===== config.mk =====
export PLATFORM = ihp-sg13g2
export DESIGN_NAME = vga_text_render_flat
export DESIGN_NICKNAME = d
export VERILOG_FILES = /design/src/rtl/vga_text_render_if.sv /design/src/rtl/vga_text_render.sv /design/src/flat_wrapper.sv
export SDC_FILE = /design/constraint.sdc
export NUM_CORES = 1
export LEC_CHECK = 0
export BUFFER_PORTS_ARGS = -buffer_cell sg13g2_buf_2
export CAP_MARGIN = 5
export CORE_MARGIN = 35
export CORE_UTILIZATION = 45
export CTS_CLUSTER_DIAMETER = 150
export DETAILED_ROUTE_END_ITERATION = 7
export GPL_TIMING_DRIVEN = 0
export PLACE_DENSITY = 0.73
export SYNTH_ARGS = -nofsm -noshare
export SYNTH_HDL_FRONTEND = slang
export SYNTH_SLANG_ARGS = --single-unit
export TNS_END_PERCENT = 30

===== constraint.sdc =====
create_clock -name clk -period 2.2 [get_ports clk]
set_input_delay 0.33 -clock clk [delete_from_list [all_inputs] [get_ports clk]]
set_output_delay 0.33 -clock clk [all_outputs]
set_load 0.01 [all_outputs]

===== src/rtl/vga_text_render_if.sv =====
// Read ports between the VGA text renderer and its text buffer / font ROM.
// Both memories register their data on a clock edge where the read enable is high.
interface vga_text_render_if;
    logic [11:0] text_addr;
    logic        text_re;
    logic [15:0] text_data;
    logic [11:0] font_addr;
    logic        font_re;
    logic [7:0]  font_data;

    modport master (
        output text_addr, text_re, font_addr, font_re,
        input  text_data, font_data
    );
    modport slave (
        input  text_addr, text_re, font_addr, font_re,
        output text_data, font_data
    );
endinterface


===== src/rtl/vga_text_render.sv =====
// Text-mode renderer: rebuilds beam position from raw syncs, fetches char/attr and glyph rows,
// and emits 12-bit CGA colour with the syncs delayed to line up with the pixel.
module vga_text_render #(
    parameter int H_BP  = 48,
    parameter int H_ACT = 640,
    parameter int V_BP  = 33,
    parameter int V_ACT = 480
) (
    input  logic              clk,
    input  logic              resetn,
    input  logic              en,
    input  logic              hsync,
    input  logic              vsync,
    vga_text_render_if.master mem,
    output logic              hsync_o,
    output logic              vsync_o,
    output logic [11:0]       rgb
);
    localparam logic [9:0]  H_FIRST = 10'(H_BP);
    localparam logic [9:0]  H_END   = 10'(H_BP + H_ACT);
    localparam logic [9:0]  V_FIRST = 10'(V_BP);
    localparam logic [9:0]  V_END   = 10'(V_BP + V_ACT);
    localparam logic [11:0] COLS    = 12'(H_ACT / 8);

    function automatic logic [9:0] sat_inc(input logic [9:0] v);
        return (v == 10'h3FF) ? v : v + 10'd1;
    endfunction

    function automatic logic [11:0] pal(input logic [3:0] idx);
        logic [11:0] c;
        case (idx)
            4'd0:    c = 12'h000;
            4'd1:    c = 12'h00A;
            4'd2:    c = 12'h0A0;
            4'd3:    c = 12'h0AA;
            4'd4:    c = 12'hA00;
            4'd5:    c = 12'hA0A;
            4'd6:    c = 12'hA50;
            4'd7:    c = 12'hAAA;
            4'd8:    c = 12'h555;
            4'd9:    c = 12'h55F;
            4'd10:   c = 12'h5F5;
            4'd11:   c = 12'h5FF;
            4'd12:   c = 12'hF55;
            4'd13:   c = 12'hF5F;
            4'd14:   c = 12'hFF5;
            default: c = 12'hFFF;
        endcase
        return c;
    endfunction

    logic       hsync_q, vsync_q;
    logic       hrise, vrise;
    logic [9:0] hpos_p0, vpos_p0;
    logic [9:0] x_p0, y_p0;
    logic       vis_p0;
    logic       vld_p1, vld_p2;
    logic [2:0] xoff_p1, xoff_p2;
    logic [3:0] yoff_p1;
    logic [3:0] fg_p2, bg_p2;
    logic       pix_p2;
    logic [3:0] hs_dly, vs_dly;

    always_comb begin
        hrise  = hsync & ~hsync_q;
        vrise  = vsync & ~vsync_q;
        x_p0   = hpos_p0 - H_FIRST;
        y_p0   = vpos_p0 - V_FIRST;
        vis_p0 = (hpos_p0 >= H_FIRST) && (hpos_p0 < H_END) &&
                 (vpos_p0 >= V_FIRST) && (vpos_p0 < V_END);
    end

    // Memory reads are gated by en so the memories advance in step with the pipeline.
    assign mem.text_re   = en & resetn;
    assign mem.font_re   = en & resetn;
    assign mem.text_addr = 12'(y_p0[9:4]) * COLS + 12'(x_p0[9:3]);
    assign mem.font_addr = {mem.text_data[7:0], yoff_p1};
    // Glyph bit 7 is the leftmost pixel, so the bit index is the inverted x offset.
    assign pix_p2        = mem.font_data[~xoff_p2];
    assign hsync_o       = hs_dly[3];
    assign vsync_o       = vs_dly[3];

    // Stage 0: sync history, beam position and the sync delay line
    always_ff @(posedge clk or negedge resetn) begin
        if (!resetn) begin
            hsync_q <= 1'b0;
            vsync_q <= 1'b0;
            hpos_p0 <= '0;
            vpos_p0 <= '0;
            hs_dly  <= 4'hF;
            vs_dly  <= 4'hF;
        end else if (en) begin
            hsync_q <= hsync;
            vsync_q <= vsync;
            hpos_p0 <= hrise ? 10'd0 : sat_inc(hpos_p0);
            if (hrise) begin
                vpos_p0 <= vrise ? 10'd0 : sat_inc(vpos_p0);
            end
            hs_dly  <= {hs_dly[2:0], hsync};
            vs_dly  <= {vs_dly[2:0], vsync};
        end
    end

    // Stage 1: text buffer read in flight
    always_ff @(posedge clk or negedge resetn) begin
        if (!resetn) begin
            vld_p1  <= 1'b0;
            xoff_p1 <= '0;
            yoff_p1 <= '0;
        end else if (en) begin
            vld_p1  <= vis_p0;
            xoff_p1 <= x_p0[2:0];
            yoff_p1 <= y_p0[3:0];
        end
    end

    // Stage 2: font ROM read in flight, attribute captured
    always_ff @(posedge clk or negedge resetn) begin
        if (!resetn) begin
            vld_p2  <= 1'b0;
            xoff_p2 <= '0;
            fg_p2   <= '0;
            bg_p2   <= '0;
        end else if (en) begin
            vld_p2  <= vld_p1;
            xoff_p2 <= xoff_p1;
            fg_p2   <= mem.text_data[11:8];
            bg_p2   <= mem.text_data[15:12];
        end
    end

    // Stage 3: colour out
    always_ff @(posedge clk or negedge resetn) begin
        if (!resetn) begin
            rgb <= '0;
        end else if (en) begin
            rgb <= vld_p2 ? pal(pix_p2 ? fg_p2 : bg_p2) : 12'h000;
        end
    end
endmodule

===== src/flat_wrapper.sv =====
// flat-port wrapper written by rule: the top's interface ports become plain ports
module vga_text_render_flat 
#(
    parameter int H_BP  = 48,
    parameter int H_ACT = 640,
    parameter int V_BP  = 33,
    parameter int V_ACT = 480
)
  (clk, resetn, en, hsync, vsync, hsync_o, vsync_o, rgb, mem_text_addr, mem_text_re, mem_font_addr, mem_font_re, mem_text_data, mem_font_data);
  vga_text_render_if mem_i ();
  input  logic clk;
  input  logic resetn;
  input  logic en;
  input  logic hsync;
  input  logic vsync;
  output logic hsync_o;
  output logic vsync_o;
  output logic [11:0] rgb;
  output wire logic [$bits(mem_i.text_addr)-1:0] mem_text_addr;
  output wire logic [$bits(mem_i.text_re)-1:0] mem_text_re;
  output wire logic [$bits(mem_i.font_addr)-1:0] mem_font_addr;
  output wire logic [$bits(mem_i.font_re)-1:0] mem_font_re;
  input wire logic [$bits(mem_i.text_data)-1:0] mem_text_data;
  input wire logic [$bits(mem_i.font_data)-1:0] mem_font_data;
  assign mem_text_addr = mem_i.text_addr;
  assign mem_text_re = mem_i.text_re;
  assign mem_font_addr = mem_i.font_addr;
  assign mem_font_re = mem_i.font_re;
  assign mem_i.text_data = mem_text_data;
  assign mem_i.font_data = mem_font_data;
  vga_text_render #(.H_BP(H_BP), .H_ACT(H_ACT), .V_BP(V_BP), .V_ACT(V_ACT)) u_core (.clk(clk), .resetn(resetn), .en(en), .hsync(hsync), .vsync(vsync), .mem(mem_i), .hsync_o(hsync_o), .vsync_o(vsync_o), .rgb(rgb));
endmodule

; After elaboration in Yosys (flattened, before gate mapping)
; Memories as Yosys holds them, arrays and structs flattened.
; Cells that the tools add are included.
[totals]
out_inout_bits = 40
romBits = 192
inputBits = 29
register_bits = 62
n_memories = 1
[mem_list]
columns = memory, words, word_bits, read_ports, rd_clocked_by_memory_dff, wr, line
row1 = (name not given), 16, 12, 1, 0, 0, vga_text_render.sv:31  ; case (idx)
[op_classes]
eq_ne = 4
muxes = 8
multipliers = 1
n_reduce_logical = 5
n_lt_le_gt_ge = 5
add_sub_neg = 5
bitwise = 6
[ops]
columns = operator, count
row1 = $mux 10, 4
row2 = $add 10x1->10 const B, 2
row3 = $eq 10x10->1 const B, 2
row4 = $ge 10x6->1 const B, 2
row5 = $lt 10x10->1 const B, 2
row6 = $sub 10x6->10 const B, 2
row7 = $add 12x7->12, 1
row8 = $mux 12, 1
row9 = $mul 6x3->8 const B, 1
row10 = $lt 3x4->1 const B, 1
row11 = $mux 4, 1
row12 = $ne 2x1->1 const B, 2
row13 = $and 1x1->1, 3
row14 = $bmux 1 s3, 1
row15 = $logic_and 1x1->1, 3
row16 = $not 3->3, 1
row17 = $reduce_and 3->1, 1
row18 = $not 1->1, 2
row19 = $reduce_and 2->1, 1
row20 = $mux 1, 1

; Longest topological paths before layout
; Gate-level depths: netlist (run 1).
; An unclocked memory read counts as a cell.
[depth]
word_depth = 6
ltp_mapped = 9
ltp_nobuf = 7

; Least setup slack after synthesis (run 1)
; Ideal clock, no wire load.
[synth_path]
kind = register -> output
startpoint = reg u_core.vpos_p0[0]
endpoint = out mem_text_addr[10]
required_ps = 1870
path_stages_with_launch = 9
slack_ps = 407
t_arrival_ps = 1463
path_cell_list = dfrbpq_1 -> buf_16 -> nor4_2 -> a21oi_2 -> a221oi_1 -> and2_1 -> o21ai_1 -> nor4_1 -> xor2_1
[synth_via]
elab_chain_len = 3
[synth_rtl]
columns = item, line
row1 = start: declaration, vga_text_render.sv:54  ; logic [9:0] hpos_p0, vpos_p0;
row2 = start signal: assignment, vga_text_render.sv:97  ; vpos_p0 <= vrise ? 10'd0 : sat_inc(vpos_p0);
row3 = $sub 10x6->10, vga_text_render.sv:68  ; y_p0 = vpos_p0 - V_FIRST;
row4 = $mul 6x3->8, vga_text_render.sv:76  ; assign mem.text_addr = 12'(y_p0[9:4]) * COLS + 12'(x_p0[9:3]);
row5 = $add 12x7->12, vga_text_render.sv:76
row6 = end: declaration, flat_wrapper.sv:19  ; output wire logic [$bits(mem_i.text_addr)-1:0] mem_text_addr;
; Every way passes these cells.

; Worst setup path in the final report (run 1)
; Same ends and word-level chain as after synthesis.

==> reports/results.ini, run 1 <==
[finish]
antennaDiodeCount=0
final_cell_mix=buf_1, buf_2, dfrbpq_1, o21ai_1, nor2_1
final_common_cell=buf_1
drive_gt1_share_pct=19.3
final_util_pct=55.6
area_growth_pct=19.3
fin_nets=553

[worst_setup_path]
critical_path.slowest_cell=or4_1
cp_num_cells=11
reg2reg_depth=9
slowest_delay_ns=0.25
reg2reg_to=u_core.vpos_p0[3]
arrival_ns=1.87
critPathRequiredTime_ns=1.87
ff2ff_setup_slack_ns=0.62
worstPathMaxFanout=8
endpoint_kind=output port
cpLargestDelayFamily=buffers and inverters
r2r-start=u_core.vpos_p0[5]
crit_buf_inv=4
startpoint_type=register
cp_cell_sequence=buf_16, or4_1, buf_8, o21ai_1, o21ai_1, a221oi_1, xnor2_1, buf_2, nor4_2, xor2_1, buf_2
path_class=reg2out

[routing]
ant_nets=0
drt_iter0_drc=189
wire_per_inst_um=27.2
avgViaCountPerCell=6.18
drt_pass1_iterations=4
wirelength_um=14200
drc=0
vias=3231

[synth]
syn-cell-area_um2=6170
syn-num-nets=426
yosys_most_used_dff=dfrbpq_1
synth-seq-cells=55
yosysSeqAreaShare_pct=43.7
muxShareOfSynthArea_pct=8.89
ys_warn_count=1
synth_compound_area_share_pct=12.7
synth_xor_area_share_pct=4.94
ys_types=33
postSynthCellCount=397
avgSynthCellArea_um2=15.5
yosys.area_share.simple_pct=20.9
synth_comb_area_leader=simple AND/OR/NAND/NOR gates

[floorplan]
die_w_um=187
taps=0
die_h_um=187
coreArea_um2=13200
boundaryPins=69
die-area_um2=35000
std_cell_rows=30
start_util_pct=46.6

[power_and_ir_drop]
leakage_nw=405
p_comb_share_pct=32.1
power_mw=2.99
power.switching_uw=752
p_seq_share_pct=55.9
sw_frac_of_total_pct=25.2
p_int_mw=2.24
clockPowerShare_pct=12.0
power.density_nw_per_um2=406
vdd_ir_drop_max_mv=4.50

[timing]
fmax_ghz=0.454
hold_slack_ns=0.270
slew_headroom_pct=87.4
slew_viol_final=0
setup_viol=1
final.setup_skew_ns=0.00162
tightest_slew_ns=0.315
fanout_violations=0
fin_crit_sh_pct=100
fin_ws_ns=-0.00192
hold_viol_final=0
rsz0062_at_grt=yes
fin_crit_ns=2.20

[grt]
antenna_found_initial=0
grt_usage_pct=5.38
grt_pass1_vias=3175
grt_pass1_wl_um=21300
grt_max_degree=9
overflow=0

[clock_tree]
numCtsBuffers=9
htreeDepth=3
ctsHoldBuffers=0
clk_pin_slew_worst_paths_ns=0.05
cts_tree=built
cts.root.buffer_cell=buf_4
cts_num_sinks=55
clk_path_buf_depth=2
worst_skew_pair.late_latency_ns=0.24

[min_path]
holdCritPathClass=in2reg
hp-start=mem_text_data[14]
holdPathStages=3
hold_end=u_core.bg_p2[2]

[placement]
dp_hpwl_um=11300
port_buffers=60
place_congestion=0.553

[outcome]
status=finished, violations left
failed_checks=negative setup slack

[job]
maxCapViolCount=0

-- routing by layer --
| layer | vias to the layer above | wire (µm) | GRT usage (%) |
|---|---|---|---|
| Metal1 | 1646 | - | - |
| Metal2 | 1464 | 7020 | 13.1 |
| Metal3 | 121 | 6640 | 8.88 |
| Metal4 | 0 | 563 | 0 |
| Metal5 | - | 0 | 0 |
-- final cells by class --
type	count	area, µm²
inverter	27	147
timing repair buffer	119	1100
clock inverter	1	5.44
multi-input combinational	273	2970
sequential	55	2700
fill	737	5870
buffer	39	301
clock buffer	9	131
-- repair_timing --
action | CTS | global route
endpoints found under the setup margin | 8 | 6
endpoints found under the hold margin | 0 | 0
resized for setup | 23 | 12
pin swaps | 12 | 10
setup buffers | 18 | 11
-- sequential cells by signal, indices dropped and copies added, names as in the netlist, 3 cells and up --
signal and count:
u_core.rgb 5, u_core.hpos_p0 10, u_core.xoff_p1 3, u_core.hs_dly 4
u_core.vs_dly 4, u_core.fg_p2 4, u_core.yoff_p1 4, u_core.vpos_p0 10
u_core.bg_p2 4, u_core.xoff_p2 3
-- synthesized netlist by cell type (12+ instances only) --
library cell  instances  share of area (%)
mux2_1               26                7.6
o21ai_1              39                5.7
inv_1                27                2.4
nor3_1               12                1.8
nand2b_1             12                1.8
a21oi_1              18                2.6
nand3_1              17                2.5
nand2_1              28                3.3
nor2_1               32                3.8
buf_1                37                4.4
xnor2_1              13                3.1
dfrbpq_1             55                 44
-- metrics by stage --
stage	setup WS (ns)	instances	setup TNS, ns	instance area, µm²
floorplan	0.407	397	0	6170
global placement	0.135	457	0	6710
detailed placement	-0.231	487	-0.939	6930
CTS	-0.000693	512	-0.000693	7230
global route	-0.161	523	-0.706	7360
finish	-0.00192	523	-0.00192	7360
-- cell families (layout without fill, tap and decap cells) --
group                  after synthesis  after routing
AO/OA/AOI/OAI                       78             78
XOR/XNOR                            21             21
buffers and inverters               69            195
flip-flops                          55             55
multiplexers                        28             28
AND/OR/NAND/NOR                    146            146
-- power groups by stage --
stage	clock network (mW)	registers [mW]	logic, mW
after floorplan	0	1.67	0.567
after global placement	0	1.68	0.787
after detailed placement	0	1.69	0.831
after CTS	0.369	1.67	0.895
after global routing	0.398	1.69	1.05
final	0.358	1.67	0.960
-- worst max-delay path by stage --
stage | from | endpoint | slack, ns
2_1_floorplan | u_core.vpos_p0[0] | mem_text_addr[10] | 0.41
3_3_place_gp | u_core.vpos_p0[0] | mem_text_addr[10] | 0.14
3_5_place_dp | u_core.vpos_p0[0] | mem_text_addr[11] | -0.23
4_1_cts | u_core.vpos_p0[2] | mem_text_addr[10] | -0.0007
5_1_grt | u_core.vpos_p0[6] | mem_text_addr[10] | -0.16
6_report | u_core.vpos_p0[0] | mem_text_addr[10] | -0.002
-- worst min-delay path, cell delays in order --
cell     delay (ns)
buf_2          0.06
nand2_1        0.04
o21ai_1        0.05
Power figures use the tool's default switching activity.
==> inputs of run 2 (changes only) <==
--- a/config.mk
+++ b/config.mk
@@ -7,12 +7,15 @@
 export LEC_CHECK = 0
 export BUFFER_PORTS_ARGS = -buffer_cell sg13g2_buf_2
 export CAP_MARGIN = 5
+export CELL_PAD_IN_SITES_DETAIL_PLACEMENT = 0
+export CELL_PAD_IN_SITES_GLOBAL_PLACEMENT = 1
 export CORE_MARGIN = 35
-export CORE_UTILIZATION = 45
+export CORE_UTILIZATION = 44
 export CTS_CLUSTER_DIAMETER = 150
 export DETAILED_ROUTE_END_ITERATION = 7
 export GPL_TIMING_DRIVEN = 0
-export PLACE_DENSITY = 0.73
+export PLACE_DENSITY = 0.87
+export SLEW_MARGIN = 10
 export SYNTH_ARGS = -nofsm -noshare
 export SYNTH_HDL_FRONTEND = slang
 export SYNTH_SLANG_ARGS = --single-unit
==> reports/results.ini, run 2 (same netlist as run 1, synthesis figures left out) <==
[floorplan]
taps=0  ; unchanged
die-area_um2=35500  ; +1.4%
std_cell_rows=30  ; unchanged
die_h_um=188  ; +0.71%
die_w_um=188  ; +0.71%
boundaryPins=69  ; unchanged
start_util_pct=46.1  ; -0.57 points
coreArea_um2=13400  ; +1.2%

[worst_setup_path]
arrival_ns=1.89  ; +0.02 ns
endpoint=mem_text_addr[11]
reg2reg_to=u_core.vpos_p0[3]
reg2reg_depth=9  ; unchanged
ff2ff_setup_slack_ns=0.63  ; about the same
cp-startpoint=u_core.vpos_p0[0]
endpoint_kind=output port
startpoint_type=register
path_class=reg2out
r2r-start=u_core.vpos_p0[5]
worstPathMaxFanout=8  ; unchanged
critPathRequiredTime_ns=1.87  ; about the same

[outcome]
failed_checks=negative setup slack
status=finished, violations left

[timing]
final.setup_skew_ns=0.00772  ; +0.00610 ns
fmax_ghz=0.450  ; -0.96%
tightest_slew_ns=0.330  ; +0.0151 ns
fanout_violations=0  ; unchanged
slew_viol_final=0  ; unchanged
fin_crit_sh_pct=101  ; +0.97 points
slew_headroom_pct=86.8  ; -0.60 points
fin_crit_ns=2.22  ; +0.0213 ns
setup_viol=2  ; +1
rsz0062_at_grt=yes
fin_ws_ns=-0.0232  ; -0.0213 ns
hold_viol_final=0  ; unchanged

[job]
maxCapViolCount=0  ; unchanged

[clock_tree]
clk_pin_slew_worst_paths_ns=0.05  ; about the same
cts.root.buffer_cell=buf_4
clk_path_buf_depth=2  ; unchanged
htreeDepth=3  ; unchanged
worst_skew_pair.late_latency_ns=0.24  ; about the same
cts_num_sinks=55  ; unchanged
numCtsBuffers=9  ; unchanged
cts_tree=built

[grt]
overflow=0  ; unchanged
grt_pass1_vias=3144  ; -0.98%
antenna_found_initial=0  ; unchanged
grt_max_degree=9  ; unchanged
grt_usage_pct=5.16  ; -0.22 points
grt_pass1_wl_um=21400  ; +0.61%

[finish]
area_growth_pct=18.3
register_area_um2=2700  ; unchanged
top_regs=u_core.hpos_p0: 10 flops, u_core.vpos_p0: 10 flops, u_core.rgb: 5 flops
fin_nets=542  ; -2.0%
final_common_cell=buf_1
drive_gt1_share_pct=19.7  ; +0.41 points
fillers=748  ; +1.5%
stdcell_count=512  ; -2.1%
antennaDiodeCount=0  ; unchanged
final_cell_mix=buf_1, buf_2, dfrbpq_1, o21ai_1, nor2_1
multiInputGateArea_um2=2970  ; +0.12%

[power_and_ir_drop]
power.density_nw_per_um2=410  ; +0.78%
vdd_ir_drop_max_mv=6.54  ; +45%
leakage_nw=422  ; +4.2%
power_mw=2.99  ; about the same

[routing]
metal3WireLength_um=6840  ; +3.1%
wire_per_inst_um=27.8  ; +2.2%
wl_metal4_um=482  ; -14%
vias=3156  ; -2.3%
ant_nets=0  ; unchanged
drt_pass1_iterations=4  ; unchanged
wirelength_metal2_um=6910  ; -1.6%
drc=0  ; unchanged
wirelength_um=14200  ; about the same
avgViaCountPerCell=6.16  ; -0.22%
drt_iter0_drc=202  ; +6.9%

[placement]
port_buffers=60  ; unchanged
placed_cells=487  ; unchanged
place_congestion=0.544  ; -1.5%
dp_hpwl_um=11200  ; -0.97%

[min_path]
holdCritPathClass=in2reg
holdPathStages=3  ; unchanged

[run 2: cell count changes in the layout (fill, tap and decap cells not counted)]
cell	previous run	this run
nor3_2	2	3
nor2_2	2	1
buf_2	68	66
inv_1	28	27
buf_1	81	71
nor3_1	10	9
buf_8	4	5
nor2_1	30	31
inv_2	0	1
[run 2: critical path: stages (launching register included)]
cell	delay [ns]
dfrbpq_2	0.21
buf_8	0.09
nor4_2	0.15
buf_8	0.12
a21oi_2	0.05
a221oi_1	0.24
and2_1	0.16
o21ai_1	0.14
buf_1	0.12
nor4_2	0.15
xnor2_1	0.12
buf_2	0.10
[run 2: metal layers]
metal / part of all wire [%] / global-route usage (%)
Metal2: 49 / 12.2
Metal3: 48 / 8.79
Metal4: 3.4 / 0
Metal5: 0 / 0
[run 2: repair_timing]
action	in CTS	in global routing
hold buffers	0	0
pin swaps	10	12
endpoints found under the setup margin	8	5
setup buffers	12	7
gates resized for setup	17	17
[run 2: cell type report]
type,count,share of cell area (%)
flip-flops and latches,55,37.1
inverters,27,2.04
repair buffers,108,14.2
plain buffers,39,4.13
clock inverters,1,0.0746
multi-input cells,273,40.7
clock buffers,9,1.79
[run 2: per-stage QoR]
stage	setup slack [ns]	utilization, %	TNS [ns]	hold WS [ns]	instance area (µm²)
floorplan	0.407	-	0	0.268	6170
global placement	0.0126	50.1	0	0.280	6710
detailed placement	-0.265	51.7	-1.05	0.287	6930
CTS	-0.100	54.1	-0.264	0.260	7250
global route	-0.173	54.5	-0.613	0.244	7300
finish	-0.0232	54.5	-0.0289	0.265	7300
[run 2: worst min path at each step]
stage	start	endpoint	slack (ns)
after floorplan	u_core.hs_dly[2]	u_core.hs_dly[3]	0.27
after global placement	u_core.xoff_p1[0]	u_core.xoff_p1[0]	0.28
after detailed placement	u_core.xoff_p1[0]	u_core.xoff_p1[0]	0.29
after CTS	mem_text_data[14]	u_core.bg_p2[2]	0.26
after global routing	mem_text_data[14]	u_core.bg_p2[2]	0.24
final	mem_text_data[14]	u_core.bg_p2[2]	0.27
[run 2: power by group]
group          switching [mW]  internal [mW]
registers              0.0932           1.58
clock network           0.215          0.153
logic                   0.450          0.499
==> inputs of run 3 (changes only) <==
--- a/config.mk
+++ b/config.mk
@@ -14,6 +14,7 @@
 export CTS_CLUSTER_DIAMETER = 150
 export DETAILED_ROUTE_END_ITERATION = 7
 export GPL_TIMING_DRIVEN = 0
+export MAX_ROUTING_LAYER = Metal4
 export PLACE_DENSITY = 0.87
 export SLEW_MARGIN = 10
 export SYNTH_ARGS = -nofsm -noshare
==> reports/results.ini, run 3 (same netlist as run 1, synthesis figures left out) <==
[routing]
vias=3140  ; -0.51%
avgViaCountPerCell=6.13  ; -0.51%
drc=0  ; unchanged
drt_iter0_drc=200  ; -0.99%
wirelength_um=14200  ; unchanged
ant_nets=0  ; unchanged
drt_pass1_iterations=4  ; unchanged
wire_per_inst_um=27.8  ; unchanged

[worst_setup_path]
slowest_delay_ns=0.25  ; about the same
endpoint_kind=output port
startpoint_type=register
critPathRequiredTime_ns=1.87  ; about the same
worstPathMaxFanout=8  ; unchanged
crit_buf_inv=4  ; unchanged
path_class=reg2out
cp_cell_sequence=buf_16, or4_1, buf_8, mux2_1, o21ai_1, a221oi_1, o21ai_1, buf_1, nor4_2, xnor2_1, buf_2
critical_path.slowest_cell=or4_1
path_common_cell=o21ai_1
arrival_ns=1.88  ; about the same
cpLargestDelayFamily=buffers and inverters

[job]
maxCapViolCount=0  ; unchanged

[timing]
slew_headroom_pct=86.7  ; -0.17 points
tightest_slew_ns=0.334  ; +0.00435 ns
final.setup_skew_ns=0.00814  ; +0.000420 ns
hold_viol_final=0  ; unchanged
setup_viol=1  ; -1
rsz0062_at_grt=yes
fin_crit_ns=2.21  ; -0.0115 ns
fin_ws_ns=-0.0118  ; +0.0115 ns
fmax_ghz=0.452  ; +0.52%
fanout_violations=0  ; unchanged
slew_viol_final=0  ; unchanged
fin_crit_sh_pct=101  ; -0.52 points

[outcome]
status=finished, violations left
failed_checks=negative setup slack

[grt]
overflow=0  ; unchanged
grt_pass1_vias=3168  ; +0.76%
grt_usage_pct=7.14  ; +2.0 points
grt_pass1_wl_um=21500  ; +0.27%
grt_max_degree=9  ; unchanged
antenna_found_initial=0  ; unchanged

[finish]
stdcell_count=512  ; unchanged
area_growth_pct=18.3  ; unchanged
antennaDiodeCount=0  ; unchanged
final_util_pct=54.5  ; unchanged
final_common_cell=buf_1
drive_gt1_share_pct=19.7  ; unchanged
final_cell_mix=buf_1, buf_2, dfrbpq_1, o21ai_1, nor2_1
top_regs=u_core.hpos_p0: 10 flops, u_core.vpos_p0: 10 flops, u_core.rgb: 5 flops
fillers=748  ; unchanged
fin_nets=542  ; unchanged

[floorplan]
die_h_um=188  ; unchanged
coreArea_um2=13400  ; unchanged
die_w_um=188  ; unchanged
die-area_um2=35500  ; unchanged
std_cell_rows=30  ; unchanged
boundaryPins=69  ; unchanged
start_util_pct=46.1  ; unchanged
taps=0  ; unchanged

[clock_tree]
clk_path_buf_depth=2  ; unchanged
cts.root.buffer_cell=buf_4
htreeDepth=3  ; unchanged
clk_pin_slew_worst_paths_ns=0.05  ; about the same
cts_tree=built
numCtsBuffers=9  ; unchanged
worst_skew_pair.late_latency_ns=0.24  ; about the same
ctsHoldBuffers=0  ; unchanged
cts_num_sinks=55  ; unchanged

[placement]
dpl_worst_slack_ns=-0.265  ; unchanged
placed_cells=487  ; unchanged
port_buffers=60  ; unchanged
dp_hpwl_um=11200  ; unchanged
place_congestion=0.682  ; +25%

[power_and_ir_drop]
power_mw=2.98  ; -0.18%
power.density_nw_per_um2=409  ; -0.18%
leakage_nw=422  ; unchanged
vdd_ir_drop_max_mv=6.50  ; -0.61%

[min_path]
holdCritPathClass=in2reg

run 3: metrics by stage:
stage	hold WS, ns	cell area (µm²)	TNS [ns]
finish	0.274	7300	-0.0118
global route	0.244	7300	-0.612
CTS	0.260	7250	-0.264
detailed placement	0.287	6930	-1.05
global placement	0.280	6710	0
floorplan	0.268	6170	0
run 3: routing by layer:
metal	global-route usage (%)	wire length, µm	vias to the layer above
Metal1	-	-	1621
Metal2	12.2	6930	1433
Metal3	8.81	6770	86
Metal4	0	529	0
Metal5	-	0	-
run 3: what timing repair did:
item,in CTS,in global routing
pin swaps,10,12
setup endpoints to repair,8,5
gates resized for setup,17,17
setup buffers,12,7
run 3: path summary, 6_finish.rpt:
kind | from | end | slack (ns) | cells past startpoint
hold reg to reg | u_core.vld_p1 | u_core.vld_p1 | 0.30 | 2
setup / recovery | u_core.vpos_p0[2] | mem_text_addr[11] | -0.01 | 11
setup reg to reg | u_core.vpos_p0[5] | u_core.vpos_p0[3] | 0.60 | 9
hold / removal | mem_text_data[14] | u_core.bg_p2[2] | 0.27 | 3
min in group asynchronous | resetn | u_core.vs_dly[2] | 0.44 | 2
max in group asynchronous | resetn | u_core.hpos_p0[1] | 1.17 | 4
run 3: cell type report:
cell class                 instances  area, µm²  area share (%)
buffer                            39        301            4.13
clock buffer                       9        131            1.79
clock inverter                     1       5.44          0.0746
inverter                          27        149            2.04
multi-input combinational        273       2970            40.7
sequential                        55       2700            37.1
timing repair buffer             108       1030            14.2
run 3: worst reg2reg max path: cells and delay by family, from the launching register on:
| family | cells | stage delay [ns] |
|---|---|---|
| compound gates | 2 | 0.34 |
| flops | 1 | 0.22 |
| buf+inv | 4 | 0.44 |
| simple gates | 3 | 0.47 |
run 3: where the power goes:
group	internal, mW	switching (mW)
registers	1.58	0.0927
logic	0.499	0.445
clock network	0.153	0.215
total	2.23	0.753
